`src/rtl/meas_sequencer_pkg.sv`:
```
// meas_sequencer shared definitions: state encoding,
// default phase lengths and counter widths.
package meas_seq_pkg;

    localparam int DEF_WINDOW = 100000;
    localparam int DEF_STRESS = 1000000;
    localparam int DEF_SETTLE = 4;
    localparam int DEF_TMR_W  = 32;
    localparam int CNT_W      = 8;

    typedef logic [2:0] state_t;

    localparam state_t S_IDLE    = 3'd0;
    localparam state_t S_STRESS  = 3'd1;
    localparam state_t S_CLEAR   = 3'd2;
    localparam state_t S_WINDOW  = 3'd3;
    localparam state_t S_SETTLE  = 3'd4;
    localparam state_t S_CAPTURE = 3'd5;

endpackage

```
`src/rtl/meas_sequencer_if.sv`:
```
// Control/result bundle between the sequencer and the
// oscillator / counting datapath.
interface meas_sequencer_if #(
    parameter int VALUE_W = 16
);
    logic                           run;
    logic                           stress_en;
    logic                           alt_mode;
    logic [VALUE_W-1:0]             meas_value;
    logic                           osc_mode;
    logic                           osc_stress;
    logic                           meas_enable;
    logic                           meas_reset;
    logic [VALUE_W-1:0]             value_out;
    logic                           value_valid;
    logic                           busy;
    logic [meas_seq_pkg::CNT_W-1:0] sample_count;

    modport master (
        input  run, stress_en, alt_mode, meas_value,
        output osc_mode, osc_stress, meas_enable, meas_reset,
        output value_out, value_valid, busy, sample_count
    );

    modport slave (
        output run, stress_en, alt_mode, meas_value,
        input  osc_mode, osc_stress, meas_enable, meas_reset,
        input  value_out, value_valid, busy, sample_count
    );

endinterface

```
`src/rtl/meas_sequencer_phase_timer.sv`:
```
// Loadable down-counter; done_o is high while the count is zero.
module phase_timer #(
    parameter int TMR_W = 32
) (
    input  logic             clk_i,
    input  logic             rst_i,
    input  logic             load_i,
    input  logic [TMR_W-1:0] load_val_i,
    output logic             done_o
);

    logic [TMR_W-1:0] cnt_q;
    logic [TMR_W-1:0] cnt_d;

    always_comb begin
        cnt_d = cnt_q;
        if (load_i) begin
            cnt_d = load_val_i;
        end else if (cnt_q != '0) begin
            cnt_d = cnt_q - TMR_W'(1);
        end
    end

    always_ff @(posedge clk_i or posedge rst_i) begin
        if (rst_i) begin
            cnt_q <= '0;
        end else begin
            cnt_q <= cnt_d;
        end
    end

    assign done_o = (cnt_q == '0);

endmodule

```
`src/rtl/meas_sequencer.sv`:
```
// Measurement sequencer: stress, clear, gate window, settle,
// then capture the datapath result into a held register.
module meas_sequencer
    import meas_seq_pkg::*;
#(
    parameter int VALUE_W       = 16,
    parameter int WINDOW_CYCLES = DEF_WINDOW,
    parameter int STRESS_CYCLES = DEF_STRESS,
    parameter int SETTLE_CYCLES = DEF_SETTLE,
    parameter int TMR_W         = DEF_TMR_W
) (
    input logic               fpga_clk1,
    input logic               reset,
    meas_sequencer_if.master  bus
);

    localparam logic [TMR_W-1:0] WIN_LD = TMR_W'(WINDOW_CYCLES - 1);
    localparam logic [TMR_W-1:0] STR_LD = TMR_W'(STRESS_CYCLES - 1);
    localparam logic [TMR_W-1:0] SET_LD = TMR_W'(SETTLE_CYCLES - 1);

    state_t             state_q;
    state_t             state_d;
    state_t             start_st;
    logic               tmr_load;
    logic               tmr_done;
    logic [TMR_W-1:0]   tmr_val;
    logic               cap;
    logic [VALUE_W-1:0] value_q;
    logic               valid_q;
    logic [CNT_W-1:0]   count_q;
    logic               mode_q;

    assign start_st = bus.stress_en ? S_STRESS : S_CLEAR;
    assign cap      = (state_q == S_CAPTURE);

    always_comb begin
        state_d = state_q;
        unique case (state_q)
            S_IDLE: begin
                if (bus.run) state_d = start_st;
            end
            S_STRESS: begin
                if (!bus.run)     state_d = S_IDLE;
                else if (tmr_done) state_d = S_CLEAR;
            end
            S_CLEAR: begin
                state_d = bus.run ? S_WINDOW : S_IDLE;
            end
            S_WINDOW: begin
                if (!bus.run)     state_d = S_IDLE;
                else if (tmr_done) state_d = S_SETTLE;
            end
            S_SETTLE: begin
                if (!bus.run)     state_d = S_IDLE;
                else if (tmr_done) state_d = S_CAPTURE;
            end
            S_CAPTURE: begin
                state_d = bus.run ? start_st : S_IDLE;
            end
            default: state_d = S_IDLE;
        endcase
    end

    // Timer is reloaded with N-1 on every state change
    assign tmr_load = (state_d != state_q);

    always_comb begin
        tmr_val = '0;
        unique case (state_d)
            S_STRESS: tmr_val = STR_LD;
            S_WINDOW: tmr_val = WIN_LD;
            S_SETTLE: tmr_val = SET_LD;
            default:  tmr_val = '0;
        endcase
    end

    phase_timer #(
        .TMR_W (TMR_W)
    ) u_timer (
        .clk_i      (fpga_clk1),
        .rst_i      (reset),
        .load_i     (tmr_load),
        .load_val_i (tmr_val),
        .done_o     (tmr_done)
    );

    always_ff @(posedge fpga_clk1 or posedge reset) begin
        if (reset) begin
            state_q <= S_IDLE;
            value_q <= '0;
            valid_q <= 1'b0;
            count_q <= '0;
            mode_q  <= 1'b0;
        end else begin
            state_q <= state_d;
            valid_q <= cap;
            if (cap) begin
                value_q <= bus.meas_value;
                count_q <= count_q + CNT_W'(1);
                if (bus.alt_mode) mode_q <= ~mode_q;
            end
        end
    end

    assign bus.osc_mode     = mode_q;
    assign bus.osc_stress   = (state_q == S_STRESS);
    assign bus.meas_enable  = (state_q == S_WINDOW);
    assign bus.meas_reset   = (state_q == S_IDLE)
                            | (state_q == S_STRESS)
                            | (state_q == S_CLEAR);
    assign bus.value_out    = value_q;
    assign bus.value_valid  = valid_q;
    assign bus.busy         = (state_q != S_IDLE);
    assign bus.sample_count = count_q;

endmodule

```
`src/flat_wrapper.sv`:
```
// flat-port wrapper written by rule: the top's interface ports become plain ports
module meas_sequencer_flat import meas_seq_pkg::*;
#(
    parameter int VALUE_W       = 16,
    parameter int WINDOW_CYCLES = DEF_WINDOW,
    parameter int STRESS_CYCLES = DEF_STRESS,
    parameter int SETTLE_CYCLES = DEF_SETTLE,
    parameter int TMR_W         = DEF_TMR_W
)
  (fpga_clk1, reset, bus_run, bus_stress_en, bus_alt_mode, bus_meas_value, bus_osc_mode, bus_osc_stress, bus_meas_enable, bus_meas_reset, bus_value_out, bus_value_valid, bus_busy, bus_sample_count);
  meas_sequencer_if #(.VALUE_W(VALUE_W)) bus_i ();
  input logic fpga_clk1;
  input logic reset;
  input wire logic [$bits(bus_i.run)-1:0] bus_run;
  input wire logic [$bits(bus_i.stress_en)-1:0] bus_stress_en;
  input wire logic [$bits(bus_i.alt_mode)-1:0] bus_alt_mode;
  input wire logic [$bits(bus_i.meas_value)-1:0] bus_meas_value;
  output wire logic [$bits(bus_i.osc_mode)-1:0] bus_osc_mode;
  output wire logic [$bits(bus_i.osc_stress)-1:0] bus_osc_stress;
  output wire logic [$bits(bus_i.meas_enable)-1:0] bus_meas_enable;
  output wire logic [$bits(bus_i.meas_reset)-1:0] bus_meas_reset;
  output wire logic [$bits(bus_i.value_out)-1:0] bus_value_out;
  output wire logic [$bits(bus_i.value_valid)-1:0] bus_value_valid;
  output wire logic [$bits(bus_i.busy)-1:0] bus_busy;
  output wire logic [$bits(bus_i.sample_count)-1:0] bus_sample_count;
  assign bus_i.run = bus_run;
  assign bus_i.stress_en = bus_stress_en;
  assign bus_i.alt_mode = bus_alt_mode;
  assign bus_i.meas_value = bus_meas_value;
  assign bus_osc_mode = bus_i.osc_mode;
  assign bus_osc_stress = bus_i.osc_stress;
  assign bus_meas_enable = bus_i.meas_enable;
  assign bus_meas_reset = bus_i.meas_reset;
  assign bus_value_out = bus_i.value_out;
  assign bus_value_valid = bus_i.value_valid;
  assign bus_busy = bus_i.busy;
  assign bus_sample_count = bus_i.sample_count;
  meas_sequencer #(.VALUE_W(VALUE_W), .WINDOW_CYCLES(WINDOW_CYCLES), .STRESS_CYCLES(STRESS_CYCLES), .SETTLE_CYCLES(SETTLE_CYCLES), .TMR_W(TMR_W)) u_core (.fpga_clk1(fpga_clk1), .reset(reset), .bus(bus_i));
endmodule
```
`config.mk`:
```
export PLATFORM = ihp-sg13g2
export DESIGN_NAME = meas_sequencer_flat
export DESIGN_NICKNAME = d
export VERILOG_FILES = /design/src/rtl/meas_sequencer_pkg.sv /design/src/rtl/meas_sequencer_if.sv /design/src/rtl/meas_sequencer_phase_timer.sv /design/src/rtl/meas_sequencer.sv /design/src/flat_wrapper.sv
export SDC_FILE = /design/constraint.sdc
export NUM_CORES = 1
export LEC_CHECK = 0
export BUFFER_PORTS_ARGS = -buffer_cell sg13g2_buf_2
export CAP_MARGIN = 20
export CORE_ASPECT_RATIO = 0.6
export CORE_UTILIZATION = 55
export CTS_CLUSTER_SIZE = 7
export DETAILED_ROUTE_END_ITERATION = 8
export GPL_TIMING_DRIVEN = 1
export PLACE_DENSITY_LB_ADDON = 0.12
export SETUP_SLACK_MARGIN = 0.05
export SYNTH_ARGS = -nofsm -noshare
export SYNTH_HDL_FRONTEND = slang
export SYNTH_HIERARCHICAL = 1
export SYNTH_SLANG_ARGS = --single-unit
```
`constraint.sdc`:
```
create_clock -name fpga_clk1 -period 3 [get_ports fpga_clk1]
set_clock_uncertainty 0.15 [all_clocks]
set_input_delay 0.45 -clock fpga_clk1 [delete_from_list [all_inputs] [get_ports fpga_clk1]]
set_output_delay 0.45 -clock fpga_clk1 [all_outputs]
set_load 0.01 [all_outputs]
```
`ihp-sg13g2_excerpts/config.mk`:
```
# From ihp-sg13g2/config.mk (excerpt)
# The design's config.mk overrides what is set with ?=.
export DONT_USE_CELLS += \
sg13g2_lgcp_1 \
sg13g2_sighold \
sg13g2_slgcp_1 \
sg13g2_dfrbp_2
export MIN_ROUTING_LAYER    ?= Metal2
export MAX_ROUTING_LAYER    ?= Metal5
```
`ihp-sg13g2_excerpts/tech.lef`:
```
# From ihp-sg13g2/lef/sg13g2_tech.lef (excerpt)
LAYER Metal1
  TYPE ROUTING ;
  DIRECTION HORIZONTAL ;
  PITCH 0.42 ;
  WIDTH 0.16 ;
END Metal1
LAYER Metal2
  TYPE ROUTING ;
  DIRECTION VERTICAL ;
  PITCH 0.48 ;
  WIDTH 0.20 ;
END Metal2
LAYER Metal3
  TYPE ROUTING ;
  DIRECTION HORIZONTAL ;
  PITCH 0.42 ;
  WIDTH 0.20 ;
END Metal3
LAYER Metal4
  TYPE ROUTING ;
  DIRECTION VERTICAL ;
  PITCH 0.48 ;
  WIDTH 0.20 ;
END Metal4
LAYER Metal5
  TYPE ROUTING ;
  DIRECTION HORIZONTAL ;
  PITCH 0.42 ;
  WIDTH 0.20 ;
END Metal5
# From ihp-sg13g2/lef/sg13g2_stdcell.lef (excerpt)
SITE CoreSite
  CLASS CORE ;
  SIZE 0.48 BY 3.78 ;
END CoreSite
```
`ihp-sg13g2_excerpts/setRC.tcl`:
```
# From ihp-sg13g2/setRC.tcl (excerpt)
# kohm/um and pF/um, for estimates until the routed wires are extracted.
set_layer_rc -layer Metal2 -resistance 2.53519E-03 -capacitance 1.69121E-04
set_layer_rc -layer Metal3 -resistance 1.54329E-03 -capacitance 1.82832E-04
set_layer_rc -layer Metal4 -resistance 6.31424E-04 -capacitance 1.66454E-04
set_layer_rc -layer Metal5 -resistance 6.84051E-04 -capacitance 8.57431E-05
set_wire_rc -signal -resistance 2.07259E-03 -capacitance 1.73072E-04
set_wire_rc -clock -resistance 2.48603E-03 -capacitance 1.44812E-04
```
`ihp-sg13g2_excerpts/cells.lib`:
```
/* An excerpt, not the whole library; the values are those that the flow read. It holds, for a
   selection of cell families, the type with the most total area after synthesis (run 1). Some cells
   of the worst setup path after layout (run 1) are included. Delay tables are given for some arcs
   of that path. Of an arc's conditions, only those that set its delay on the path are kept. Further
   tables are examples, with their first few index points only. Other cells, attributes and tables
   are omitted. */
/* ihp-sg13g2/lib/sg13g2_stdcell_typ_1p20V_25C.lib */
library (sg13g2_stdcell_typ_1p20V_25C) {
  delay_model : table_lookup;
  capacitive_load_unit (1,pf);
  leakage_power_unit : "1pW";
  time_unit : "1ns";
  voltage_unit : "1V";
  nom_temperature : 25;
  nom_voltage : 1.2;
  operating_conditions (sg13g2_stdcell_typ_1p20V_25C) {
    process : 1;
    temperature : 25;
    voltage : 1.2;
  }
  lu_table_template (TIMING_DELAY_7x7ds1) {
    variable_1 : input_net_transition;
    variable_2 : total_output_net_capacitance;
  }
  power_lut_template (passive_POWER_7x1ds1) {
    variable_1 : input_transition_time;
  }
  cell (sg13g2_dfrbpq_1) {
    area : 48.9888;
    cell_leakage_power : 510.516;
    pin (Q) {
      direction : "output";
      function : "IQ";
      max_capacitance : 0.3;
    }
    pin (CLK) {
      direction : "input";
      capacitance : 0.00276968;
      internal_power () {
        rise_power (passive_POWER_7x1ds1) {
          index_1 ("0.0186, 0.0966, 0.174");
          values ( \
            "0.0110468, 0.0106605, 0.0106869" \
          );
        }
      }
    }
    pin (D) {
      direction : "input";
      capacitance : 0.00141962;
    }
    pin (RESET_B) {
      direction : "input";
      capacitance : 0.00508666;
    }
    ff (IQ,IQN) {
      clear : "RESET_B'";
      clocked_on : "CLK";
      next_state : "D";
    }
  }
  cell (sg13g2_mux2_1) {
    area : 18.144;
    cell_leakage_power : 246.339;
    pin (X) {
      direction : "output";
      function : "(!S*A0)+(S*A1)";
      max_capacitance : 0.3;
    }
    pin (A0) {
      direction : "input";
      capacitance : 0.00278055;
    }
    pin (A1) {
      direction : "input";
      capacitance : 0.00288461;
    }
    pin (S) {
      direction : "input";
      capacitance : 0.00505031;
    }
  }
  cell (sg13g2_nor4_2) {
    area : 21.7728;
    pin (Y) {
      direction : "output";
      function : "!(A+B+C+D)";
      max_capacitance : 0.6;
      timing () {
        related_pin : "A";
        timing_sense : negative_unate;
        timing_type : combinational;
        cell_rise (TIMING_DELAY_7x7ds1) {
          index_1 ("0.0186, 0.0966, 0.174, 0.3294, 0.6408, 1.263, 2.5074");
          index_2 ("0.001, 0.0468, 0.078, 0.1296, 0.216, 0.36, 0.6");
          values ( \
            "0.111204, 0.386114, 0.570494, 0.875226, 1.38517, 2.23498, 3.65122", \
            "0.13666, 0.41212, 0.597162, 0.9026, 1.41326, 2.26325, 3.67965", \
            "0.153314, 0.431654, 0.616906, 0.92241, 1.43355, 2.28362, 3.69974", \
            "0.175937, 0.465974, 0.651832, 0.95763, 1.47227, 2.31937, 3.73643", \
            "0.202236, 0.523651, 0.715443, 1.02435, 1.53574, 2.3867, 3.80406", \
            "0.226634, 0.61119, 0.819002, 1.14323, 1.66535, 2.51877, 3.93516", \
            "0.251214, 0.738489, 0.981652, 1.3404, 1.89618, 2.77534, 4.20275" \
          );
        }
      }
    }
    pin (A) {
      direction : "input";
      capacitance : 0.00575888;
    }
    pin (B) {
      direction : "input";
      capacitance : 0.00571716;
    }
    pin (C) {
      direction : "input";
      capacitance : 0.00567206;
    }
    pin (D) {
      direction : "input";
      capacitance : 0.00553397;
    }
  }
  cell (sg13g2_o21ai_1) {
    area : 9.072;
    cell_leakage_power : 126.64;
    pin (Y) {
      direction : "output";
      function : "!((A1+A2)*B1)";
      max_capacitance : 0.3;
      timing () {
        related_pin : "B1";
        timing_sense : negative_unate;
        timing_type : combinational;
        when : "(!A1 * A2)";
        cell_fall (TIMING_DELAY_7x7ds1) {
          index_1 ("0.0186, 0.0966, 0.174, 0.3294, 0.6408, 1.263, 2.5074");
          index_2 ("0.001, 0.0234, 0.039, 0.0648, 0.108, 0.18, 0.3");
          values ( \
            "0.0305325, 0.125421, 0.189685, 0.295857, 0.473533, 0.769475, 1.2627", \
            "0.0513187, 0.164905, 0.230136, 0.336448, 0.514298, 0.81075, 1.30396", \
            "0.0623565, 0.198658, 0.268314, 0.376429, 0.554242, 0.850408, 1.34397", \
            "0.0764785, 0.250706, 0.332275, 0.450627, 0.633447, 0.929889, 1.42266", \
            "0.0946925, 0.325776, 0.429484, 0.57201, 0.778373, 1.08925, 1.58432", \
            "0.116567, 0.429012, 0.565673, 0.750947, 1.00547, 1.36629, 1.89842", \
            "0.139551, 0.558188, 0.747135, 0.995308, 1.33004, 1.78661, 2.42144" \
          );
        }
      }
    }
    pin (A1) {
      direction : "input";
      capacitance : 0.00337155;
    }
    pin (A2) {
      direction : "input";
      capacitance : 0.0033406;
    }
    pin (B1) {
      direction : "input";
      capacitance : 0.00320963;
    }
  }
}
```
# --- Word level (Yosys, flattened, before mapping) ---
# Index checks and enable logic that the tools add are counted.
word_totals:
  regBits: 61
  input_bits: 21
  output_inout_bits: 30
  wordCells: 40
op_classes:
  addsub: 2
  eq_ne: 9
  muxes: 14
  bitwise_logic: 3
  reduce_logical: 6
op_table:
  columns: ["op", "count"]
  rows:
  - ["$mux W32", 2]
  - ["$pmux W20 S3", 1]
  - ["$logic_not A32 Y1", 1]
  - ["$reduce_bool A32 Y1", 1]
  - ["$sub A32 B1 Y32 const B", 1]
  - ["$mux W3", 8]
  - ["$pmux W3 S6", 1]
  - ["$eq A3 B2 Y1 const B", 3]
  - ["$eq A3 B3 Y1 const B", 3]
  - ["$add A8 B1 Y8 const B", 1]
  - ["$eq A3 B1 Y1 const B", 2]
  - ["$mux W2", 2]
  - ["$logic_not A3 Y1", 1]
  - ["$ne A3 B3 Y1", 1]
  - ["$reduce_bool A3 Y1", 1]
  - ["$or A1 B1 Y1", 2]
  - ["$reduce_and A2 Y1", 1]
  - ["$reduce_bool A2 Y1", 1]
  - ["$not A1 Y1", 1]

# --- Longest topological paths before layout ---
# Gate-level depths: netlist (run 1).
depth:
  ltp_word: 7
  ltp_mapped: 15
  depth_no_buf: 10

# --- By module ---
# The synthesis (run 1) kept the hierarchy.
by_module_without_submodules:
  columns: ["mod", "instances", "cells_per_inst", "area_per_inst_um2", "seq_area_each_um2"]
  rows:
  - ["phase_timer", 1, 225, 3535.8, 1567.6]
  - ["meas_sequencer", 1, 111, 2416.7, 1420.7]

# --- Least setup slack after synthesis (run 1) ---
# Ideal clock, no wire load.
synth_path:
  kind: "register -> register"
  from: "register u_core.u_timer.cnt_q[0]"
  to: "register u_core.u_timer.cnt_q[30]"
  setup_time_ns: 0.122
  arrival_time_ns: 1.879
  required_ns: 2.728
  path_slack_ns: 0.849
  path_stages_with_launch: 15
  n_path_buf: 6
  synth_period_minus_slack_ns: 2.151
  path_cell_list: "dfrbpq_1 -> or4_1 -> buf_1 -> or3_1 -> buf_1 -> nor3_2 -> buf_8 -> nor2b_1 -> nand2_1 -> o21ai_1 -> a21oi_1 -> buf_1 -> buf_1 -> buf_1 -> mux2_1"
synth_between:
  elab_chain_len: 6
  elab_cells_between_ends: 14
  cone_classes: "add/sub (1); eq/ne (1); mux (9); reduce/logical (3)"
synth_rtl:
  columns: ["element", "line_no", "text"]
  rows:
  - ["start, declared", "meas_sequencer_phase_timer.sv:12", "logic [TMR_W-1:0] cnt_q;"]
  - ["start signal, assigned", "meas_sequencer_phase_timer.sv:28", "cnt_q <= cnt_d;"]
  - ["$logic_not A32 Y1 *", "meas_sequencer_phase_timer.sv:32", "assign done_o = (cnt_q == '0);"]
  - ["net u_core.tmr_done", "meas_sequencer.sv:25", "logic tmr_done;"]
  - ["$mux W3, on equally long branches", "meas_sequencer.sv:55, meas_sequencer.sv:44, meas_sequencer.sv:51", null]
  - ["$mux W3, on equally long branches", "meas_sequencer.sv:54, meas_sequencer.sv:43, meas_sequencer.sv:50", null]
  - ["$pmux W3 S6 *", "meas_sequencer.sv:38", "unique case (state_q)"]
  - ["$ne A3 B3 Y1 *", "meas_sequencer.sv:65", "assign tmr_load = (state_d != state_q);"]
  - ["net u_core.tmr_load", "meas_sequencer.sv:24", "logic tmr_load;"]
  - ["$mux W32 or $reduce_bool A2 Y1 (tied branches)", null, null]
# Mark *: on every way through the listed nets, which the timed path passes. The rest lies on a longest branch. The select of a mux whose other input is x is not followed.
# A chain may end at the register's enable or synchronous reset.

# --- Final worst setup path (run 1) ---
layout_path:
  from: "register u_core.u_timer.cnt_q[9]"
  to: "register u_core.u_timer.cnt_q[30]"
# The elaborated chain is that of the path after synthesis.

# --- Use of the excerpt's cells after synthesis (run 1) ---
synth_cells_by_type:
  columns: ["cell", "count", "total_area_um2"]
  rows:
  - ["dfrbpq_1", 61, 2988.3]
  - ["mux2_1", 20, 362.9]
  - ["o21ai_1", 27, 244.9]
  - ["nor4_2", 2, 43.5]
  - ["types not in the excerpt (33)", 226, 2312.9]
  - ["all cells", 336, 5952.6]

# --- Slew, load and delay along the final worst setup path (run 1) ---
# Extracted parasitics: loads include the wires, and delays are computed at the effective capacitance, not at the whole load.
layout_launch:
  kind: "register -> register"
  launch_clk_at_ns: 0.3289
layout_arcs:
  columns: ["cell", "pins", "edge_in_out", "wire_delay_in_ns", "in_slew_ns", "output_load_pF", "arc_delay_ns", "t_out_ns"]
  rows:
  - ["dfrbpq_1", "CLK to Q", "rise to fall", 0.0000, 0.0302, 0.0296, 0.2284, 0.5573]
  - ["nor4_2", "A to Y", "fall to rise", 0.0003, 0.0964, 0.0256, 0.2844, 0.8420]
  - ["nand4_1", "B to Y", "rise to fall", 0.0002, 0.2648, 0.0287, 0.3868, 1.2289]
  - ["nor3_2", "B to Y", "fall to rise", 0.0003, 0.3492, 0.0115, 0.1819, 1.4111]
  - ["buf_1", "A to X", "rise to rise", 0.0001, 0.1462, 0.0434, 0.2184, 1.6296]
  - ["nor2b_1", "A to Y", "rise to fall", 0.0002, 0.1821, 0.0074, 0.0841, 1.7139]
  - ["nand2_1", "B to Y", "fall to rise", 0.0000, 0.0577, 0.0043, 0.0501, 1.7641]
  - ["o21ai_1", "B1 to Y", "rise to fall", 0.0000, 0.0377, 0.0038, 0.0479, 1.8120]
  - ["a21oi_1", "A2 to Y", "fall to rise", 0.0000, 0.0458, 0.0266, 0.2167, 2.0287]
  - ["buf_1", "A to X", "rise to rise", 0.0002, 0.2395, 0.0264, 0.1924, 2.2213]
  - ["buf_2", "A to X", "rise to rise", 0.0006, 0.1149, 0.0186, 0.1267, 2.3486]
  - ["buf_1", "A to X", "rise to rise", 0.0001, 0.0506, 0.0284, 0.1430, 2.4918]
  - ["mux2_1", "S to X", "rise to fall", 0.0001, 0.1215, 0.0017, 0.1809, 2.6728]
layout_capture:
  arrival_time_ns: 2.6728
  required_ns: 3.0667
  path_slack_ns: 0.3939

==> results of run 1 <==
[layout by cell type, fill, tap and decap left out, drive strengths merged, types with 5 or more instances in the layout]
cell,n
a21o,10
a21oi,10
a22oi,12
buf,97
dfrbpq,61
inv,22
mux2,20
nand2,27
nand3,8
nand4,11
nor2,12
nor2b,18
nor3,22
nor4,10
o21ai,27
or3,5
or4,7
tielo,17
xnor2,12
xor2,6
[logic make-up after synthesis]
family	count (synthesis)	synth area share [%]
compound gates	59	9.96
xor+xnor	18	4.39
buf+inv	38	5.97
mux	20	6.10
simple gates	139	23.3
flops	61	50.2
other cells	1	0.122
[layout make-up]
class	count	area, sq um	share of cell area (%)
Clock buffer	17	392	5.68
Clock inverter	3	16.3	0.237
Inverter	19	103	1.50
Multi-Input combinational cell	236	2600	37.7
Sequential cell	61	2990	43.3
Tie cell	17	123	1.79
Timing Repair Buffer	80	677	9.81
[worst reg2reg max path, delay by kind of cell, from the launching register on]
kind,cells,stage delay (ps)
compound gates,2,270
buf+inv,4,680
flops,1,230
mux,1,180
simple gates,5,980
[sequential cells by signal, summed over array words and instances (netlist names)]
signal                   flops
u_core/bus.value_valid       1
u_core/state_q               3
u_core/bus.sample_count      8
u_core/bus.osc_mode          1
u_core/u_timer/cnt_q        32
u_core/bus.value_out        16
[synth_stat cells (10+ instances only)]
cell | n | area (sq um)
a21oi_1 | 10 | 90.7
nor3_1 | 19 | 172
dfrbpq_1 | 61 | 2990
nor2_1 | 11 | 79.8
nand2_1 | 27 | 196
buf_1 | 11 | 79.8
mux2_1 | 20 | 363
inv_1 | 19 | 103
nand4_1 | 11 | 120
o21ai_1 | 27 | 245
a21o_1 | 10 | 127
xnor2_1 | 12 | 174
nor2b_1 | 18 | 163
a22oi_1 | 12 | 130
[worst paths after layout]
check	startpoint	depth (start not counted)	slack, ps	to
worst max-delay path	u_core/u_timer/cnt_q[9]	12	390	u_core/u_timer/cnt_q[30]
min in group asynchronous	reset	2	340	u_core/bus.sample_count[7]
worst max register to register	u_core/u_timer/cnt_q[9]	12	390	u_core/u_timer/cnt_q[30]
worst min register to register	u_core/bus.sample_count[7]	1	130	u_core/bus.sample_count[7]
worst min-delay path	u_core/bus.sample_count[7]	1	130	u_core/bus.sample_count[7]
max in group asynchronous	reset	5	1710	u_core/bus.value_out[7]
[power breakdown]
group	switching, mW	internal (mW)	total, mW
clock network	0.232	0.404	0.637
registers	0.0562	1.20	1.26
logic	0.126	0.109	0.236
[layer usage]
layer	up-vias	part of all wire, %	track usage, %
Metal4	0	2.3	0
Metal5	-	0	0
Metal3	46	49	13.6
Metal2	1263	49	18.0
Metal1	1407	-	-
==> flow_summary.json, run 1 <==
{
  "place_congestion": 0.510,
  "drtIter0Drc": 162,
  "numPortBuffers": 50,
  "grt_max_degree": 17,
  "post-cts-setup-buffers": 0,
  "h-tree-depth": 4,
  "clock_path_buffers": 2,
  "die_height_microns": 116,
  "wl_metal2_microns": 5370,
  "totalWireLength_microns": 11000,
  "drc": 0,
  "cts-root-buf": "buf_4",
  "worstPathMaxFanout": 8,
  "cp_cell_sequence": "nor4_2, nand4_1, nor3_2, buf_1, nor2b_1, nand2_1, o21ai_1, a21oi_1, buf_1, buf_2, buf_1, mux2_1",
  "clk_pin_slew_worst_paths_ps": 30,
  "cts-resized-gates": 0,
  "grt-ovfl-total": 0,
  "clock_sinks": 61,
  "run_status": "finished, violations left",
  "final_area_sq_um": 6900,
  "place_ws_ps": 463,
  "start_util_pct": 58.8,
  "path_delay_family": "simple AND/OR/NAND/NOR gates",
  "clk_latency_ps": 330,
  "drv_slew": 0,
  "worst_hold_path_type": "register to register",
  "cts_hold_buf": 0,
  "p_leak_nw": 246,
  "arrival_ps": 2670,
  "place_inst": 413,
  "end_kind": "register",
  "timing.final.hold_violations": 0,
  "core_sq_um": 10100,
  "final.setup.worst_slack_ps": 394,
  "synth-seq-area-share_pct": 50.2,
  "fin_crit_sh_pct": 86.9,
  "vias": 2716,
  "whs_ps": 129,
  "crit_path_top_delay_cell": "nand4_1",
  "tritoncts": "done",
  "die_area_sq_um": 19600,
  "post_route_cells_drive_above_1_share_pct": 19.4,
  "syn_inst": 336,
  "max_stage_delay_ps": 390,
  "cts_buffers": 17,
  "io_pins": 51,
  "maxCapViolCount": 0,
  "synth-seq-cells": 61,
  "area_delta_synth_final_pct": 15.9,
  "syn_area_per_cell_sq_um": 17.7,
  "period_minus_slack_ps": 2610,
  "wl_per_cell_microns": 25.5,
  "grt_setup_unrepaired": "false",
  "dieWidth_microns": 169,
  "row_count": 20,
  "fin_util_pct": 68.2,
  "cpMostUsedCell": "buf_1",
  "num_antenna_cells": 0,
  "grt_pass1_wl_microns": 17400,
  "nNetsFinal": 453,
  "tightestPinTransition_ps": 379,
  "finalSetupTns_ps": 0,
  "antenna_found_initial": 0,
  "placed_cell_area_sq_um": 6490,
  "avgViaCountPerCell": 6.27,
  "fillerInstances": 477,
  "ys_types": 37,
  "cp.required_ps": 3070,
  "power_density_nw_per_um2": 309,
  "synth_flop_cell": "dfrbpq_1",
  "place_hpwl_microns": 8440,
  "critPathLaunchType": "register",
  "power_mw": 2.13,
  "synth_area_sq_um": 5950,
  "fmax_mhz": 384,
  "grt_pass1_vias": 2789,
  "metal3WireLength_microns": 5400,
  "max_slew_margin_pct": 84.9,
  "drv_fanout": 1,
  "ys_warn_count": 5,
  "dr.pass1.iters": 4,
  "violations": "fanout limit",
  "grt.total_usage_pct": 7.80,
  "fin_cells": 433,
  "critical_path_buf_inv_count": 4,
  "vdd_drop_max_v": 0.00359,
  "ant_nets": 0,
  "num_tap_cells": 0,
  "finalSetupViolCount": 0,
  "crit_type": "register to register",
  "dr_wl_metal4_microns": 252
}
No activity file was read; power rests on OpenSTA's default activity.
==> run 2, diff against run 1 <==
CORE_UTILIZATION = 50   (was 55)
REMOVE_ABC_BUFFERS = 1   (was unset)
==> flow_summary.json, run 2 (same netlist as run 1, synthesis figures left out) <==
{
  "clk_pin_slew_worst_paths_ps": 30,
  "fin_crit_sh_pct": 83.8,
  "vias": 2715,
  "worstPathMaxFanout": 8,
  "largest_register_ff_count": 32,
  "crit_type": "register to register",
  "dr.pass1.iters": 4,
  "place_hpwl_microns": 8270,
  "hold_depth": 1,
  "metal3WireLength_microns": 5350,
  "violations": "fanout limit",
  "power_density_nw_per_um2": 356,
  "place_congestion": 0.474,
  "timing.final.hold_violations": 0,
  "numPortBuffers": 50,
  "tightestPinTransition_ps": 361,
  "period_minus_slack_ps": 2510,
  "grt_setup_unrepaired": "false",
  "cp_cell_sequence": "nor4_2, nand4_1, nor3_2, nor2b_1, nand2_1, o21ai_1, a21oi_1, buf_1, buf_1, buf_1, buf_1, o21ai_1",
  "end_kind": "register",
  "crit_path_top_delay_cell": "nand4_1",
  "cts-root-buf": "buf_8",
  "critPathLaunchType": "register",
  "crit_path_end": "u_core/u_timer/cnt_q[28]",
  "wl_per_cell_microns": 24.6,
  "grt_max_degree": 17,
  "fillerInstances": 549,
  "num_tap_cells": 0,
  "fmax_mhz": 398,
  "grt-ovfl-total": 0,
  "clock_path_buffers": 2,
  "tritoncts": "done",
  "drc": 0,
  "internal_power_mw": 2.11,
  "cts-resized-gates": 0,
  "nNetsFinal": 454,
  "grt.total_usage_pct": 7.27,
  "post-cts-setup-buffers": 0,
  "final_common_cell": "dfrbpq_1",
  "drv_fanout": 1,
  "cts_buffers": 17,
  "grt_pass1_wl_microns": 17500,
  "clk_latency_ps": 290,
  "io_pins": 51,
  "clock_sinks": 61,
  "h-tree-depth": 4,
  "multi_input_comb_area_sq_um": 2600,
  "grt_pass1_vias": 2827,
  "max_flop_register": "u_core/u_timer/cnt_q",
  "ant_nets": 0,
  "finalSetupViolCount": 0,
  "dieWidth_microns": 176,
  "drv_slew": 0,
  "p_leak_nw": 290,
  "p_switching_uw": 473,
  "row_count": 21,
  "r2r_end": "u_core/u_timer/cnt_q[28]",
  "seqPwrFrac_pct": 48.6,
  "crit_cells": 12,
  "seq_area_sq_um": 2990,
  "r2r_setup_slack_ps": 490,
  "path_delay_family": "simple AND/OR/NAND/NOR gates",
  "comb_power_share_pct": 9.0,
  "rr_startpoint": "u_core/u_timer/cnt_q[9]",
  "antenna_found_initial": 0,
  "post_route_cells_drive_above_1_share_pct": 18.9,
  "maxCapViolCount": 0,
  "cp.required_ps": 3010,
  "core_sq_um": 11100,
  "arrival_ps": 2530,
  "vdd_drop_max_v": 0.00839,
  "max_stage_delay_ps": 370,
  "totalWireLength_microns": 10700,
  "critical_path_buf_inv_count": 4,
  "final.setup.worst_slack_ps": 486,
  "layout_common_cells": "61 x dfrbpq_1, 51 x buf_2, 30 x buf_1",
  "die_area_sq_um": 21000,
  "dr_wl_metal4_microns": 160,
  "area_delta_synth_final_pct": 22.0,
  "crit_start": "u_core/u_timer/cnt_q[9]",
  "final_area_sq_um": 7260,
  "max_slew_margin_pct": 85.6,
  "reg2regPathDepth": 12,
  "start_util_pct": 53.5,
  "avgViaCountPerCell": 6.26,
  "whs_ps": 134,
  "cpMostUsedCell": "buf_1",
  "sw_frac_of_total_pct": 18.3,
  "die_height_microns": 120,
  "clkPwrFrac_pct": 42.4,
  "place_ws_ps": 523,
  "placed_cell_area_sq_um": 6500,
  "cts_hold_buf": 0,
  "run_status": "finished, violations left",
  "wl_metal2_microns": 5150,
  "worst_hold_path_type": "register to register",
  "num_antenna_cells": 0,
  "drtIter0Drc": 154
}
run 2: cell count changes in the layout (fill, tap and decap cells not counted), sizes merged:
cell  before  now
buf       97   98
run 2: cell type report:
type,count,area share [%]
multi-input cells,236,35.8
clock inverters,3,0.225
inverters,19,1.42
repair buffers,81,9.37
tie cells,17,1.70
flip-flops and latches,61,41.1
clock buffers,17,10.3
run 2: per-stage QoR:
| step | util (%) | std cells | power (mW) | setup TNS, ps |
|---|---|---|---|---|
| after floorplan | - | 333 | 1.41 | -6760 |
| after global placement | 58.4 | 414 | 1.49 | 0 |
| after detailed placement | 58.4 | 414 | 1.49 | 0 |
| after CTS | 65.3 | 434 | 2.60 | 0 |
| after global routing | 65.3 | 434 | 2.67 | 0 |
| final | 65.3 | 434 | 2.59 | 0 |
run 2: metal layers:
layer	track usage, %	part of all wire, %	vias to the layer above
Metal1	-	-	1412
Metal2	16.6	48	1252
Metal3	12.8	50	51
Metal4	0.0663	1.5	0
Metal5	0	0	-
run 2: power by group through the flow:
stage | combinational, mW | clock, mW | sequential [mW]
6_report | 0.233 | 1.10 | 1.26
5_1_grt | 0.259 | 1.14 | 1.27
4_1_cts | 0.232 | 1.11 | 1.26
3_5_place_dp | 0.229 | 0 | 1.26
3_3_place_gp | 0.226 | 0 | 1.26
2_1_floorplan | 0.158 | 0 | 1.26
run 2: worst min path at each step:
| stage | start | end |
|---|---|---|
| 6_report | u_core/bus.sample_count[7] | u_core/bus.sample_count[7] |
| 5_1_grt | u_core/bus.sample_count[7] | u_core/bus.sample_count[7] |
| 4_1_cts | u_core/bus.sample_count[7] | u_core/bus.sample_count[7] |
| 3_5_place_dp | u_core/bus.sample_count[7] | u_core/bus.sample_count[7] |
| 3_3_place_gp | u_core/bus.osc_mode | u_core/bus.osc_mode |
| 2_1_floorplan | u_core/bus.osc_mode | u_core/bus.osc_mode |
==> run 3, diff against run 2 <==
ABC_AREA = 1   (was unset)
clock period = 2.19 ns   (was 3 ns; I/O delays follow)
==> flow_summary.json, run 3 <==
{
  "synth_commonest_cells": "66 x nand2_1, 61 x dfrbpq_1, 36 x inv_1",
  "dieWidth_microns": 172,
  "nNetsFinal": 534,
  "layout_common_cells": "64 x buf_1, 60 x dfrbpq_1, 58 x buf_2",
  "fin_cells": 514,
  "num_antenna_cells": 0,
  "clkPwrFrac_pct": 22.6,
  "worst_hold_path_type": "primary input to register",
  "power_mw": 3.82,
  "grt_pass1_vias": 2943,
  "p_leak_nw": 256,
  "die_area_sq_um": 20100,
  "area_delta_synth_final_pct": 36.8,
  "tritoncts": "done",
  "totalWireLength_microns": 11700,
  "grt.total_usage_pct": 8.34,
  "synth_top_area_share_pct": 53.3,
  "grt-ovfl-total": 0,
  "synth_area_sq_um": 5610,
  "cts-root-buf": "buf_4",
  "r2r_end": "u_core/u_timer/cnt_q[26]",
  "synth_flop_cell": "dfrbpq_1",
  "ant_nets": 0,
  "ys_types": 29,
  "drv_slew": 0,
  "power_density_nw_per_um2": 499,
  "finalSetupViolCount": 32,
  "yosys-top-cells-area": "dfrbpq_1 53%, nand2_1 8.5%, mux2_1 5.2%",
  "largest_register_ff_count": 32,
  "drc": 0,
  "critPathLaunchType": "register",
  "post_route_cells_drive_above_1_share_pct": 28.2,
  "row_count": 21,
  "maxCapViolCount": 0,
  "dr_wl_metal4_microns": 343,
  "cp.required_ps": 2250,
  "rr_startpoint": "u_core/u_timer/cnt_q[1]",
  "fin_util_pct": 70.9,
  "start_util_pct": 51.8,
  "core_sq_um": 10800,
  "sw_frac_of_total_pct": 23.8,
  "avgViaCountPerCell": 5.56,
  "antenna_found_initial": 0,
  "ys_warn_count": 5,
  "arrival_ps": 2530,
  "drv_fanout": 1,
  "fillerInstances": 496,
  "synth-seq-area-share_pct": 53.3,
  "clock_path_buffers": 2,
  "max_slew_margin_pct": 88.4,
  "hold-path-endpoint": "u_core/bus.value_out[3]",
  "end_kind": "register",
  "clk_pin_slew_worst_paths_ps": 30,
  "final_common_cell": "buf_1",
  "num_tap_cells": 0,
  "grt_setup_unrepaired": "true",
  "run_status": "finished, violations left",
  "hp-start": "bus_meas_value[3]",
  "worstPathMaxFanout": 7,
  "internal_power_mw": 2.91,
  "max_flop_register": "u_core/u_timer/cnt_q",
  "period_minus_slack_ps": 2470,
  "seqPwrFrac_pct": 50.6,
  "syn_area_per_cell_sq_um": 16.0,
  "place_inst": 459,
  "grt_pass1_wl_microns": 18800,
  "fin_crit_sh_pct": 113,
  "numPortBuffers": 50,
  "die_height_microns": 117,
  "clk_latency_ps": 330,
  "metal3WireLength_microns": 5510,
  "final.setup.worst_slack_ps": -278,
  "place_hpwl_microns": 8340,
  "synth-seq-cells": 61,
  "place_ws_ps": -265,
  "io_pins": 51,
  "synthMostInstantiatedCell": "nand2_1",
  "place_congestion": 0.489,
  "tightestPinTransition_ps": 292,
  "wl_metal2_microns": 5860,
  "comb_power_share_pct": 26.8,
  "drtIter0Drc": 141,
  "fmax_mhz": 405,
  "clock_sinks": 61,
  "crit_type": "register to register",
  "p_switching_uw": 910,
  "h-tree-depth": 4,
  "cts_hold_buf": 0,
  "hold_depth": 2,
  "dr.pass1.iters": 4,
  "reg2regPathDepth": 24,
  "r2r_setup_slack_ps": -280,
  "timing.final.hold_violations": 0,
  "cts_buffers": 17,
  "grt_max_degree": 17,
  "yosys.area.top_type": "dfrbpq_1",
  "syn_inst": 350,
  "vias": 2857,
  "vdd_drop_max_v": 0.0107,
  "wl_per_cell_microns": 22.8,
  "violations": "fanout limit, setup timing"
}
-- run 3: changes by cell type in the layout (fill, tap and decap cells not counted), sizes merged, moves of 10 or more --
| cell | previous run | this run |
|---|---|---|
| buf | 98 | 155 |
| nand2 | 27 | 67 |
| nor2 | 12 | 34 |
| inv | 22 | 42 |
| a21oi | 10 | 24 |
| nand3 | 8 | 22 |
| a22oi | 12 | 1 |
| nand4 | 11 | 1 |
| nor2b | 18 | 8 |
-- run 3: logic make-up after synthesis --
family                    synth area share (%)
DFF                                       53.3
other                                    0.129
AOI/OAI and AO/OA                         8.28
buffers and inverters                     6.24
muxes                                     5.18
and+or+nand+nor                           24.0
xor gates and xnor gates                  2.85
-- run 3: critical path: stages, from the launching register on --
cell and delay, ps:
dfrbpq_2 190, nor2_2 60, nand3_1 100, buf_1 90
nor3_2 110, nand3_1 170, nor3_2 140, nand3_1 150
nor3_2 120, nand2_2 70, inv_2 50, nand2_2 70
inv_2 50, nor3_2 40, nor2_2 70, nand3_1 70
nand2_1 40, nand3_1 150, buf_2 130, nor2_2 70
buf_8 110, inv_8 40, nand2_2 30, nand2_2 50
nand2_2 40
-- run 3: layout make-up --
class,count,area (sq um),share of cell area (%)
inverter,39,243,3.17
clock inverter,3,16.3,0.213
clock buffer,17,392,5.11
timing repair buffer,138,1470,19.1
tie,17,123,1.61
multi-input combinational,239,2440,31.8
sequential,61,2990,39.0
-- run 3: power by group through the flow --
stage | sequential [mW] | clock [mW] | combinational [mW]
after floorplan | 1.92 | 0 | 0.412
after global placement | 1.94 | 0 | 0.659
after detailed placement | 1.94 | 0 | 0.674
after CTS | 1.93 | 0.879 | 0.952
after global routing | 1.96 | 0.927 | 1.11
final | 1.94 | 0.862 | 1.03
-- run 3: worst max-delay path by stage --
stage	to	slack, ps	cells after the start	startpoint
finish	u_core/u_timer/cnt_q[26]	-280	24	u_core/u_timer/cnt_q[1]
global route	u_core/u_timer/cnt_q[26]	-450	24	u_core/u_timer/cnt_q[1]
CTS	u_core/u_timer/cnt_q[24]	-130	22	u_core/u_timer/cnt_q[1]
detailed placement	u_core/u_timer/cnt_q[20]	-260	22	u_core/u_timer/cnt_q[1]
global placement	u_core/u_timer/cnt_q[18]	-80	19	u_core/u_timer/cnt_q[10]
floorplan	u_core/u_timer/cnt_q[29]	-1610	21	u_core/u_timer/cnt_q[0]
-- run 3: repair_timing --
item,in CTS,in global routing
pin swaps,18,9
setup buffers,35,6
setup endpoints to repair,32,32
gates resized for setup,67,11
-- run 3: stage by stage --
| step | hold slack [ps] | TNS, ps | area, sq um |
|---|---|---|---|
| final | 39.4 | -7710 | 7670 |
| after global routing | 0.224 | -12820 | 7670 |
| after CTS | 15.2 | -2900 | 7600 |
| after detailed placement | 122 | -7210 | 6500 |
| after global placement | 119 | -1450 | 6500 |
| after floorplan | 115 | -45200 | 5600 |
-- run 3: routing by layer --
| metal | up-vias | track usage, % | part of all wire [%] |
|---|---|---|---|
| Metal2 | 1282 | 19.3 | 50 |
| Metal5 | - | 0 | 0 |
| Metal4 | 0 | 0.223 | 2.9 |
| Metal1 | 1503 | - | - |
| Metal3 | 72 | 14.3 | 47 |
